File: src/rtl/uart_tx_port.sv
// Memory-mapped 8N1 serial output port: stores to DATA_ADDR are queued in a small FIFO and shifted out on UART_TXD.
// Optional even parity bit between data and stop bits when UART_TX_PARITY_EN is defined.
module uart_tx_port #(
    parameter int         CLKS_PER_BIT = 434,
    parameter logic [7:0] DATA_ADDR    = 8'hFE,
    parameter int         DEPTH        = 4
) (
    input  logic                     clk,
    input  logic                     rst,
    input  logic                     we,
    input  logic [7:0]               Address,
    input  logic [7:0]               WData,
    output logic                     UART_TXD,
    output logic [7:0]               Status,
    output logic [$clog2(DEPTH):0]   Count
);

    localparam int PW = $clog2(DEPTH);
    localparam int CW = PW + 1;
    localparam int BW = $clog2(CLKS_PER_BIT);

`ifdef UART_TX_PARITY_EN
    typedef enum logic [2:0] {IDLE, START, DATA, PARITY, STOP} state_t;
`else
    typedef enum logic [2:0] {IDLE, START, DATA, STOP} state_t;
`endif

    state_t          state_q, state_d;
    logic [BW-1:0]   baud_q, baud_d;
    logic [2:0]      idx_q, idx_d;
    logic [7:0]      sh_q, sh_d;
    logic            txd_q, txd_d;
    logic [7:0]      mem_q [DEPTH];
    logic [7:0]      mem_d [DEPTH];
    logic [PW-1:0]   wr_ptr_q, wr_ptr_d;
    logic [PW-1:0]   rd_ptr_q, rd_ptr_d;
    logic [CW-1:0]   count_q, count_d;
    logic            overflow_q, overflow_d;

    logic            baud_done;
    logic            pop;
    logic            push_req;
    logic            push_ok;
    logic            fifo_full;
    logic            fifo_empty;

    assign fifo_full  = (count_q == CW'(DEPTH));
    assign fifo_empty = (count_q == '0);
    assign baud_done  = (baud_q == BW'(CLKS_PER_BIT - 1));
    assign push_req   = we && (Address == DATA_ADDR);
    // A full FIFO still accepts a push when the transmitter frees a slot in the same cycle.
    assign push_ok    = push_req && (!fifo_full || pop);

    always_comb begin
        state_d = state_q;
        baud_d  = baud_q;
        idx_d   = idx_q;
        sh_d    = sh_q;
        pop     = 1'b0;
        case (state_q)
            IDLE: begin
                if (!fifo_empty) begin
                    pop     = 1'b1;
                    sh_d    = mem_q[rd_ptr_q];
                    baud_d  = '0;
                    state_d = START;
                end
            end
            START: begin
                if (baud_done) begin
                    baud_d  = '0;
                    idx_d   = 3'd0;
                    state_d = DATA;
                end else begin
                    baud_d = baud_q + BW'(1);
                end
            end
            DATA: begin
                if (baud_done) begin
                    baud_d = '0;
                    if (idx_q == 3'd7) begin
`ifdef UART_TX_PARITY_EN
                        state_d = PARITY;
`else
                        state_d = STOP;
`endif
                    end else begin
                        idx_d = idx_q + 3'd1;
                    end
                end else begin
                    baud_d = baud_q + BW'(1);
                end
            end
`ifdef UART_TX_PARITY_EN
            PARITY: begin
                if (baud_done) begin
                    baud_d  = '0;
                    state_d = STOP;
                end else begin
                    baud_d = baud_q + BW'(1);
                end
            end
`endif
            STOP: begin
                if (baud_done) begin
                    baud_d  = '0;
                    state_d = IDLE;
                end else begin
                    baud_d = baud_q + BW'(1);
                end
            end
            default: state_d = IDLE;
        endcase

        // The line level is computed from the next state so UART_TXD comes straight off a flop.
        txd_d = 1'b1;
        case (state_d)
            START:  txd_d = 1'b0;
            DATA:   txd_d = sh_d[idx_d];
`ifdef UART_TX_PARITY_EN
            PARITY: txd_d = ^sh_d;
`endif
            default: txd_d = 1'b1;
        endcase
    end

    always_comb begin
        mem_d      = mem_q;
        wr_ptr_d   = wr_ptr_q;
        rd_ptr_d   = rd_ptr_q;
        count_d    = count_q;
        overflow_d = overflow_q;
        if (push_ok) begin
            mem_d[wr_ptr_q] = WData;
            wr_ptr_d        = wr_ptr_q + PW'(1);
        end
        if (push_req && !push_ok) begin
            overflow_d = 1'b1;
        end
        if (pop) begin
            rd_ptr_d = rd_ptr_q + PW'(1);
        end
        if (push_ok && !pop) begin
            count_d = count_q + CW'(1);
        end else if (!push_ok && pop) begin
            count_d = count_q - CW'(1);
        end
    end

    always_ff @(posedge clk or negedge rst) begin
        if (!rst) begin
            state_q    <= IDLE;
            baud_q     <= '0;
            idx_q      <= 3'd0;
            sh_q       <= 8'h00;
            txd_q      <= 1'b1;
            mem_q      <= '{default: '0};
            wr_ptr_q   <= '0;
            rd_ptr_q   <= '0;
            count_q    <= '0;
            overflow_q <= 1'b0;
        end else begin
            state_q    <= state_d;
            baud_q     <= baud_d;
            idx_q      <= idx_d;
            sh_q       <= sh_d;
            txd_q      <= txd_d;
            mem_q      <= mem_d;
            wr_ptr_q   <= wr_ptr_d;
            rd_ptr_q   <= rd_ptr_d;
            count_q    <= count_d;
            overflow_q <= overflow_d;
        end
    end

    assign UART_TXD = txd_q;
    assign Status   = {4'b0000, overflow_q, fifo_empty, fifo_full, (state_q != IDLE)};
    assign Count    = count_q;

endmodule

File: config.mk
export PLATFORM = ihp-sg13g2
export DESIGN_NAME = uart_tx_port
export DESIGN_NICKNAME = d
export VERILOG_FILES = /design/src/rtl/uart_tx_port.sv
export SDC_FILE = /design/constraint.sdc
export NUM_CORES = 1
export LEC_CHECK = 0
export BUFFER_PORTS_ARGS = -buffer_cell sg13g2_buf_2
export CAP_MARGIN = 30
export CORE_MARGIN = 20
export CORE_UTILIZATION = 45
export DETAILED_ROUTE_END_ITERATION = 8
export GPL_ROUTABILITY_DRIVEN = 0
export PLACE_DENSITY_LB_ADDON = 0.12
export SYNTH_ARGS = -nofsm -noshare
export SYNTH_HDL_FRONTEND = slang
export SYNTH_SLANG_ARGS = --single-unit
export TNS_END_PERCENT = 50
File: constraint.sdc
create_clock -name clk -period 2.1 [get_ports clk]
set_input_delay 0.42 -clock clk [delete_from_list [all_inputs] [get_ports clk]]
set_output_delay 0.42 -clock clk [all_outputs]
set_load 0.01 [all_outputs]
==> summary.log, run 1 <==
qor: timing.finalSetupTns 0 ns
qor: pwr.power.share.sequential 59.9%
qor: drt.drt_drc_violations_left 0
qor: clock_network.worst_setup_hold_path_clk_slew 0.03 ns
qor: timing.timing.final.max_slew_violations 0
qor: global_route.gr-usage-metal4 0%
qor: pwr.switching_power 524 µW
qor: timing.drv_fanout 1
qor: worst_setup_path.cp-end-kind flop
qor: worst_setup_path.series_of_cell_instances_along_the_critical_path nand2b_2 -> or4_1 -> o21ai_1 -> mux4_1 -> nor2_1 -> or4_1
qor: floorplan.die_h 151 µm
qor: clock_network.clk_path_buf_depth 2
qor: min_path.hp-class flop to flop
qor: worst_setup_path.cp.buffers_inverters 0
qor: floorplan.well_tap_count 0
qor: logic_synthesis.syn_area 5550 µm²
qor: drt.wl_metal2 4.50 mm
qor: floorplan.ioPinCount 31
qor: global_route.grt_usage 5.39%
qor: floorplan.core_region_area 11700 µm²
qor: worst_setup_path.cpMostUsedCell sg13g2_or4_1
qor: placed_design.numPlacedInstances 291
qor: logic_synthesis.synth.yosys.warnings 1
qor: logic_synthesis.synthDistinctLibCells 35
qor: logic_synthesis.dominantRegCellSynth sg13g2_dfrbpq_1
qor: placed_design.post-dp-hpwl 6.17 mm
qor: final_layout.area_delta_synth_final 12.0%
qor: logic_synthesis.synth_top_cell_area_share 55.6%
qor: worst_setup_path.critical_path_peak_fanout 8
qor: final_layout.finalNonFillerCells 309
qor: floorplan.total_die_area 22800 µm²
qor: pwr.p_comb_share 11.5%
qor: timing.max_freq 633 MHz
qor: final_layout.mostFrequentLayoutCell sg13g2_dfrbpq_1
qor: logic_synthesis.synth_cells 254
qor: drt.routed-wl-metal4 62 µm
qor: clock_network.cts.root.buffer_cell sg13g2_buf_4
qor: outcome.violations_in_the_final_reports max-fanout violations
qor: logic_synthesis.yosysTopAreaCell sg13g2_dfrbpq_1
qor: final_layout.n_fill_cell 626
qor: clock_network.cts-htree-levels 4
qor: final_layout.layout.cells.most_common_list sg13g2_dfrbpq_1 (63), sg13g2_mux2_1 (42), sg13g2_buf_2 (27), sg13g2_buf_1 (25), sg13g2_o21ai_1 (24)
qor: final_layout.ant_diodes 0
qor: clock_network.cts.sinks 63
qor: pwr.cellLeakagePower 382 nW
qor: final_layout.drive_above_1_share 16.5%
qor: logic_synthesis.synth.avg_cell_area 21.8 µm²
qor: logic_synthesis.postSynthRegisterBits 63
qor: worst_setup_path.critical_path.max_stage_delay 0.32 ns
qor: drt.antenna_left 0
qor: placed_design.place_area 5820 µm²
qor: timing.fin_hold_ws 0.285 ns
qor: global_route.groute.layer.metal2.usage 13.4%
qor: worst_setup_path.crit_path_start_kind flop
qor: drt.drt_pre_antenna_iters 4
qor: clock_network.clock_tree_from_tritoncts done
qor: final_layout.fin_util 53.0%
qor: floorplan.placement_rows 28
qor: global_route.grt.overflow.total 0
qor: placed_design.detailedPlace.worstSlack 0.356 ns
qor: global_route.grt_pass1_vias 2189
qor: timing.worst_slack 0.521 ns
qor: drt.dr_total_vias 2013
qor: worst_setup_path.critical_path_class flop to flop
qor: clock_network.worstSkewPairLatency 0.33 ns
qor: run.maxCapViolations 0
qor: global_route.grt_pass1_wl 13.5 mm
qor: drt.metal3_wirelength 3.63 mm
qor: clock_network.tritoncts.num_buffers 17
qor: pwr.ir_worst_vdd 0.00292 V
qor: timing.hold_violation_count_in_the_final_report 0
qor: global_route.grt_use_metal3 8.68%
qor: worst_setup_path.data_arrival_at_the_endpoint_of_the_critical_path 1.79 ns
qor: final_layout.final_cell_area 6220 µm²
qor: global_route.number_of_antenna_violations_at_the_first_check_in_global_routing 0
qor: timing.worst_rel_slew_slack 85.4%
qor: worst_setup_path.cp.required 2.31 ns
qor: logic_synthesis.synth-seq-area-share 55.6%
qor: pwr.cellInternalPower 2.58 mW
qor: floorplan.die_width 151 µm
qor: final_layout.final_nets 329
qor: timing.least_margin_pin_slew 0.365 ns
qor: timing.layout_worst_path_cycle_share 75.2%
qor: pwr.post-layout-total-power 3.10 mW
qor: drt.drt-wirelength-per-cell 26.6 µm
qor: timing.setup_viol 0
qor: global_route.top_usage_layer Metal2
qor: global_route.grt_start_max_net_pins 17
qor: worst_setup_path.cp_top_delay_family simple AND/OR/NAND/NOR gates
qor: placed_design.port-buffer-count 26
qor: worst_setup_path.critical-path-slowest-cell sg13g2_or4_1
qor: clock_network.postCtsSetupBuffers 0
qor: timing.clock_skew 0.00483 ns
qor: logic_synthesis.post_synth_main_area_contributors sg13g2_dfrbpq_1 (56%), sg13g2_mux2_1 (14%), sg13g2_mux4_1 (6.2%), sg13g2_o21ai_1 (3.9%), sg13g2_buf_1 (1.8%)
qor: outcome.status finished with violations
qor: pwr.switching_share 16.9%
qor: floorplan.floorplan.initialDensity 47.3%
qor: clock_network.postCtsHoldBufs 0
qor: clock_network.post_cts_resize_count 0
qor: drt.vias_per_cell 6.51
qor: drt.drt_first_iter_violations 75
qor: timing.layout_min_cycle_time 1.58 ns
qor: pwr.power-per-cell-area 499 nW/µm²
qor: timing.rsz0062_at_grt no
qor: drt.wl 8.22 mm
qor: pwr.clock_power_share 28.6%
## logic make-up (layout without fill, tap and decap cells)
family	count (synthesis)	in the layout	share of synthesized area [%]
compound gates	39	39	6.64
other cells	1	4	0.131
xor+xnor	9	9	2.35
mux	53	53	20.6
simple gates	63	63	10.6
flops	63	63	55.6
buf+inv	26	78	4.02
## power by group through the flow
stage / registers [mW] / clock network, mW / logic [mW]
global route: 1.87 / 0.952 / 0.386
global placement: 1.87 / 0 / 0.358
finish: 1.86 / 0.888 / 0.356
detailed placement: 1.88 / 0 / 0.362
floorplan: 1.83 / 0 / 0.310
CTS: 1.86 / 0.909 / 0.362
## synth_stat cells, types with 4 or more instances
master and instances:
sg13g2_dfrbpq_1 63, sg13g2_nor3_1 4, sg13g2_and2_1 5, sg13g2_a21oi_1 11
sg13g2_inv_1 7, sg13g2_buf_1 14, sg13g2_nand3_1 10, sg13g2_xnor2_1 7
sg13g2_nor2_1 12, sg13g2_o21ai_1 24, sg13g2_nand2_1 11, sg13g2_mux2_1 42
sg13g2_mux4_1 9, sg13g2_nor4_1 4
## routing by layer
layer	vias up	share of wire, %
Metal1	1069	-
Metal2	922	55
Metal3	19	44
Metal4	3	0.75
Metal5	-	0.26
## area by class of cell
type	count	area, µm²	share of cell area [%]
Clock buffer	17	392	6.30
Clock inverter	1	5.44	0.0876
Inverter	8	45.4	0.730
Multi-Input combinational cell	164	2230	35.9
Sequential cell	63	3090	49.6
Tie cell	4	29.0	0.467
Timing Repair Buffer	52	426	6.86
## flip-flops by register name, indices dropped and copies added (netlist names)
signal / cells
UART_TXD: 1
baud_q: 9
rd_ptr_q: 2
Count: 3
idx_q: 3
mem_q: 32
overflow_q: 1
sh_q: 8
wr_ptr_q: 2
state_q: 2
## worst paths after layout
path                       slack [ns]  cells past startpoint                endpoint                    from
max                              0.52                      6      UART_TXD$_DFF_PN1_   baud_q[1]$_DFFE_PN0P_
max reg2reg                      0.52                      6      UART_TXD$_DFF_PN1_   baud_q[1]$_DFFE_PN0P_
max in group asynchronous        1.25                      4   mem_q[25]$_DFFE_PN0P_                     rst
min reg2reg                      0.28                      1  overflow_q$_DFFE_PN0P_  overflow_q$_DFFE_PN0P_
min                              0.28                      1  overflow_q$_DFFE_PN0P_  overflow_q$_DFFE_PN0P_
min in group asynchronous        0.30                      1   mem_q[24]$_DFFE_PN0P_                     rst
Note: power is estimated with default switching activity, not from simulation.
==> run 2, diff against run 1 <==
Settings changed: ABC_AREA set to 1.
Clock period 2.1 ns to 1.3 ns, I/O delays scaled along.
==> summary.log, run 2 <==
qor: timing.clock_skew 0.00487 ns
qor: final_layout.final_nets 502
qor: logic_synthesis.synth_top_cell_area_share 52.6%
qor: worst_setup_path.cp.required 1.51 ns
qor: timing.least_margin_pin_slew 0.243 ns
qor: pwr.post-layout-total-power 4.20 mW
qor: floorplan.core_region_area 12500 µm²
qor: worst_setup_path.critical_path_peak_fanout 5
qor: worst_setup_path.critical_path_class flop to flop
qor: logic_synthesis.synth-seq-area-share 52.6%
qor: logic_synthesis.synth.yosys.warnings 1
qor: floorplan.placement_rows 29
qor: timing.rsz0062_at_grt yes
qor: placed_design.post-dp-hpwl 7.52 mm
qor: drt.drt_drc_violations_left 0
qor: placed_design.numPlacedInstances 454
qor: clock_network.worstSkewPairLatency 0.33 ns
qor: placed_design.port-buffer-count 26
qor: logic_synthesis.synth.avg_cell_area 15.1 µm²
qor: drt.vias_per_cell 5.65
qor: clock_network.clock_tree_from_tritoncts done
qor: logic_synthesis.postSynthRegisterBits 63
qor: global_route.grt_pass1_wl 16.1 mm
qor: clock_network.tritoncts.num_buffers 17
qor: clock_network.cts.root.buffer_cell sg13g2_buf_4
qor: final_layout.regs_by_ff_count mem_q: 32 flops, baud_q: 9 flops, sh_q: 8 flops
qor: final_layout.area_delta_synth_final 18.5%
qor: worst_setup_path.cp-end-kind flop
qor: floorplan.floorplan.initialDensity 47.0%
qor: final_layout.ant_diodes 0
qor: clock_network.worst_setup_hold_path_clk_slew 0.03 ns
qor: logic_synthesis.synthDistinctLibCells 30
qor: timing.max_freq 774 MHz
qor: timing.timing.final.max_slew_violations 0
qor: drt.drt_first_iter_violations 92
qor: final_layout.mostFrequentLayoutCell sg13g2_dfrbpq_1
qor: floorplan.well_tap_count 0
qor: global_route.grt_pass1_vias 2821
qor: clock_network.cts-htree-levels 4
qor: final_layout.finalNonFillerCells 482
qor: pwr.ir_worst_vdd 0.0101 V
qor: drt.antenna_left 0
qor: global_route.number_of_antenna_violations_at_the_first_check_in_global_routing 0
qor: clock_network.clk_path_buf_depth 2
qor: global_route.grt_usage 6.00%
qor: global_route.grt.overflow.total 0
qor: worst_setup_path.crit_path_start_kind flop
qor: timing.drv_fanout 1
qor: drt.wl 9.81 mm
qor: outcome.status finished with violations
qor: clock_network.postCtsHoldBufs 0
qor: logic_synthesis.dominantRegCellSynth sg13g2_dfrbpq_1
qor: floorplan.total_die_area 23800 µm²
qor: timing.worst_rel_slew_slack 90.3%
qor: floorplan.die_width 154 µm
qor: pwr.power-per-cell-area 604 nW/µm²
qor: timing.setup_viol 0
qor: floorplan.ioPinCount 31
qor: worst_setup_path.data_arrival_at_the_endpoint_of_the_critical_path 1.50 ns
qor: timing.layout_min_cycle_time 1.29 ns
qor: pwr.cellLeakagePower 374 nW
qor: min_path.hp-class input port to asynchronous set/reset pin
qor: logic_synthesis.synth_cells 388
qor: logic_synthesis.syn_area 5860 µm²
qor: drt.drt_pre_antenna_iters 4
qor: clock_network.cts.sinks 63
qor: run.maxCapViolations 0
qor: outcome.violations_in_the_final_reports max-fanout violations
qor: final_layout.layout.cells.most_common_list sg13g2_dfrbpq_1 (61), sg13g2_nand2_1 (57), sg13g2_o21ai_1 (57), sg13g2_inv_1 (53), sg13g2_buf_1 (43)
qor: final_layout.regMostFlops mem_q
qor: global_route.grt_start_max_net_pins 17
qor: final_layout.drive_above_1_share 18.5%
qor: logic_synthesis.post_synth_main_area_contributors sg13g2_dfrbpq_1 (53%), sg13g2_o21ai_1 (8.8%), sg13g2_nand2_1 (7.2%), sg13g2_inv_1 (4.9%), sg13g2_nand3_1 (4.2%)
qor: timing.hold_violation_count_in_the_final_report 0
qor: floorplan.die_h 154 µm
qor: drt.drt-wirelength-per-cell 20.3 µm
qor: placed_design.place_area 6460 µm²
qor: final_layout.n_fill_cell 734
qor: drt.dr_total_vias 2721
qor: logic_synthesis.synth_most_common_cell sg13g2_dfrbpq_1
qor: logic_synthesis.synth_commonest_cells sg13g2_dfrbpq_1 (63), sg13g2_nand2_1 (58), sg13g2_o21ai_1 (57), sg13g2_inv_1 (53), sg13g2_nand3_1 (27)
qor: final_layout.largest_register_ffs 32
qor: timing.layout_worst_path_cycle_share 99.3%
qor: final_layout.final_cell_area 6950 µm²
qor: logic_synthesis.yosysTopAreaCell sg13g2_dfrbpq_1
-- run 2: changes by cell type after synthesis, sizes merged, moves of 9 or more --
cell | before | now
mux2 | 44 | 0
o21ai | 24 | 57
nor2 | 13 | 27
mux4 | 9 | 0
inv | 8 | 57
nand3 | 10 | 27
nand2b | 3 | 16
nand2 | 11 | 66
-- run 2: through the flow --
step                hold WS, ns  worst slack (ns)  TNS (ns)  util, %
floorplan                 0.263            0.0803         0        -
global placement          0.275           -0.0603     -1.15     51.8
detailed placement        0.279           -0.0686     -1.31     51.8
CTS                       0.151           0.00591         0     55.0
global route              0.149           -0.0981    -0.130     55.7
finish                    0.167           0.00847         0     55.7
-- run 2: cell families after synthesis --
family                    count (synthesis)  synth area share, %
buffers and inverters                    76                 9.50
and+or+nand+nor                         162                 23.5
other                                     1                0.124
DFF                                      63                 52.6
xor gates and xnor gates                  6                 1.49
AOI/OAI and AO/OA                        80                 12.7
-- run 2: area by class of cell --
cell class / count / area (µm²) / share of cell area (%)
Clock inverter: 1 / 5.44 / 0.0783
Timing Repair Buffer: 92 / 880 / 12.7
Tie cell: 4 / 29.0 / 0.418
Clock buffer: 17 / 392 / 5.64
Multi-Input combinational cell: 248 / 2220 / 32.0
Inverter: 57 / 327 / 4.70
Sequential cell: 63 / 3090 / 44.5
-- run 2: final timing paths --
check / startpoint / end / slack (ns) / depth (start not counted)
max: baud_q[1]$_DFFE_PN0P_ / UART_TXD$_DFF_PN1_ / 0.008 / 13
min: rst / mem_q[19]$_DFFE_PN0P_ / 0.17 / 1
max reg2reg: baud_q[1]$_DFFE_PN0P_ / UART_TXD$_DFF_PN1_ / 0.008 / 13
min reg2reg: mem_q[24]$_DFFE_PN0P_ / mem_q[24]$_DFFE_PN0P_ / 0.29 / 2
max in group asynchronous: rst / baud_q[7]$_DFFE_PN0P_ / 0.73 / 3
min in group clk: WData[0] / mem_q[24]$_DFFE_PN0P_ / 0.17 / 3
-- run 2: per-layer routing --
layer	global-route usage, %	up-vias	share of wire (%)	wire length [µm]
Metal1	-	1481	-	-
Metal2	14.7	1206	54	5250
Metal3	9.85	34	45	4370
Metal4	0	0	1.9	186
Metal5	0	-	0	0
-- run 2: power breakdown --
part / internal, mW / total, mW / switching, mW
logic: 0.0458 / 0.118 / 0.0720
registers: 2.62 / 2.63 / 0.0111
clock network: 0.927 / 1.45 / 0.524
-- run 2: repair_timing --
action	CTS	global route
endpoints found under the setup margin	0	5
setup buffers	0	11
gates resized for setup	0	7
-- run 2: critical path, cell delays in order (launching register included) --
cell,delay (ns)
sg13g2_dfrbpq_2,0.19
sg13g2_inv_4,0.03
sg13g2_nand2_2,0.05
sg13g2_nor3_2,0.12
sg13g2_nand2_2,0.10
sg13g2_buf_2,0.10
sg13g2_o21ai_1,0.08
sg13g2_nand2_1,0.06
sg13g2_nand2b_1,0.08
sg13g2_buf_1,0.09
sg13g2_nand3_1,0.08
sg13g2_nand3_1,0.05
sg13g2_nand3_1,0.07
sg13g2_nand2_1,0.05
==> run 3, diff against run 2 <==
Clock period 1.3 ns to 1.4 ns, I/O delays scaled along.
==> summary.log, run 3 (synthesized netlist as in run 2, its figures left out) <==
qor: final_layout.final_cell_area 6790 µm²
qor: final_layout.ant_diodes 0
qor: worst_setup_path.startpoint state_q[1]$_DFF_PN0_
qor: placed_design.post-dp-hpwl 7.51 mm
qor: final_layout.regs_by_ff_count mem_q: 32 flops, baud_q: 9 flops, sh_q: 8 flops
qor: drt.drt_first_iter_violations 90
qor: drt.drt-wirelength-per-cell 21.2 µm
qor: clock_network.postCtsHoldBufs 0
qor: timing.layout_min_cycle_time 1.30 ns
qor: timing.rsz0062_at_grt no
qor: floorplan.well_tap_count 0
qor: placed_design.detailedPlace.worstSlack -0.0416 ns
qor: placed_design.port-buffer-count 26
qor: floorplan.placement_rows 29
qor: timing.clock_skew 0.00359 ns
qor: final_layout.largest_register_ffs 32
qor: global_route.grt.overflow.total 0
qor: worst_setup_path.critical_path_peak_fanout 8
qor: run.maxCapViolations 0
qor: clock_network.cts.sinks 63
qor: worst_setup_path.crit-reg2reg-capture UART_TXD$_DFF_PN1_
qor: timing.drv_fanout 1
qor: clock_network.clock_tree_from_tritoncts done
qor: timing.least_margin_pin_slew 0.236 ns
qor: drt.drt_pre_antenna_iters 4
qor: pwr.cellLeakagePower 392 nW
qor: final_layout.area_delta_synth_final 15.7%
qor: drt.vias_per_cell 5.64
qor: floorplan.die_h 154 µm
qor: worst_setup_path.rr_worst_depth 12
qor: min_path.min_to mem_q[29]$_DFFE_PN0P_
qor: timing.setup_viol 0
qor: timing.worst_rel_slew_slack 90.6%
qor: global_route.grt_pass1_vias 2719
qor: outcome.violations_in_the_final_reports max-fanout violations
qor: global_route.grt_usage 5.95%
qor: placed_design.place_area 6340 µm²
qor: drt.dr_total_vias 2606
qor: timing.worst_slack 0.0999 ns
qor: worst_setup_path.critical_path_class flop to output pin
qor: min_path.timing.hold.worst_path_depth 3
qor: worst_setup_path.cp-end-kind output pin
qor: final_layout.n_fill_cell 704
qor: clock_network.worstSkewPairLatency 0.33 ns
qor: min_path.worstHoldStart WData[5]
qor: min_path.hp-class input port to flop
qor: drt.antenna_left 0
qor: drt.drt_drc_violations_left 0
qor: clock_network.clk_path_buf_depth 2
qor: final_layout.drive_above_1_share 19.0%
qor: floorplan.floorplan.initialDensity 47.0%
qor: worst_setup_path.regToRegSetupSlack 0.12 ns
qor: clock_network.cts.root.buffer_cell sg13g2_buf_4
qor: floorplan.core_region_area 12500 µm²
qor: timing.layout_worst_path_cycle_share 92.9%
qor: floorplan.total_die_area 23800 µm²
qor: clock_network.worst_setup_hold_path_clk_slew 0.03 ns
qor: clock_network.cts-htree-levels 4
qor: floorplan.ioPinCount 31
qor: worst_setup_path.r2r-start baud_q[1]$_DFFE_PN0P_
qor: pwr.power-per-cell-area 574 nW/µm²
qor: final_layout.layout.cells.most_common_list sg13g2_dfrbpq_1 (61), sg13g2_nand2_1 (57), sg13g2_o21ai_1 (57), sg13g2_inv_1 (53), sg13g2_buf_2 (36)
qor: floorplan.die_width 154 µm
qor: global_route.grt_pass1_wl 15.9 mm
qor: clock_network.tritoncts.num_buffers 17
qor: worst_setup_path.cp.required 1.12 ns
qor: timing.finalSetupTns 0 ns
qor: pwr.ir_worst_vdd 0.00471 V
qor: timing.hold_violation_count_in_the_final_report 0
qor: timing.timing.final.max_slew_violations 0
qor: global_route.grt_start_max_net_pins 17
qor: outcome.status finished with violations
qor: worst_setup_path.data_arrival_at_the_endpoint_of_the_critical_path 1.02 ns
qor: final_layout.regMostFlops mem_q
qor: global_route.number_of_antenna_violations_at_the_first_check_in_global_routing 0
qor: final_layout.final_nets 482
qor: worst_setup_path.crit_path_start_kind flop
qor: final_layout.mostFrequentLayoutCell sg13g2_dfrbpq_1
qor: drt.wl 9.80 mm
qor: pwr.post-layout-total-power 3.90 mW
qor: final_layout.fin_util 54.4%
qor: timing.max_freq 769 MHz
## run 3: report_power, final
| group | total [mW] | switching, mW | internal, mW |
|---|---|---|---|
| combinational | 0.104 | 0.0651 | 0.0391 |
| sequential | 2.44 | 0.0110 | 2.43 |
| clock | 1.35 | 0.491 | 0.862 |
## run 3: worst max path at each step
stage,end,depth (start not counted),slack (ns)
floorplan,mem_q[0]$_DFFE_PN0P_,9,0.16
global placement,mem_q[30]$_DFFE_PN0P_,10,0.03
detailed placement,mem_q[24]$_DFFE_PN0P_,10,-0.04
CTS,Status[0],5,0.03
global route,UART_TXD$_DFF_PN1_,12,0.001
finish,Status[0],5,0.1
## run 3: cell type report
cell class | instances | area, µm² | share of cell area [%]
Sequential cell | 63 | 3090 | 45.5
Multi-Input combinational cell | 248 | 2220 | 32.8
Timing Repair Buffer | 72 | 720 | 10.6
Clock buffer | 17 | 392 | 5.78
Inverter | 57 | 327 | 4.81
Tie cell | 4 | 29.0 | 0.428
Clock inverter | 1 | 5.44 | 0.0802
## run 3: worst max-delay path, stage by stage (launching register included)
cell	delay, ns
sg13g2_dfrbpq_1	0.20
sg13g2_nor2_2	0.11
sg13g2_buf_1	0.12
sg13g2_inv_2	0.04
sg13g2_buf_2	0.11
sg13g2_buf_2	0.10
## run 3: per-stage QoR
stage | std cells | hold WS, ns
floorplan | 391 | 0.263
global placement | 439 | 0.275
detailed placement | 439 | 0.278
CTS | 457 | 0.177
global route | 462 | 0.169
finish | 462 | 0.182
## run 3: layer usage
| layer | up-vias | global-route usage, % | routed length (µm) |
|---|---|---|---|
| Metal1 | 1446 | - | - |
| Metal2 | 1152 | 15.0 | 5420 |
| Metal3 | 8 | 9.44 | 4320 |
| Metal4 | 0 | 0 | 58 |
| Metal5 | - | 0 | 0 |
## run 3: repair_timing
action / in CTS / in global routing
setup buffers: 0 / 5
resized for setup: 0 / 6
endpoints found under the setup margin: 0 / 2
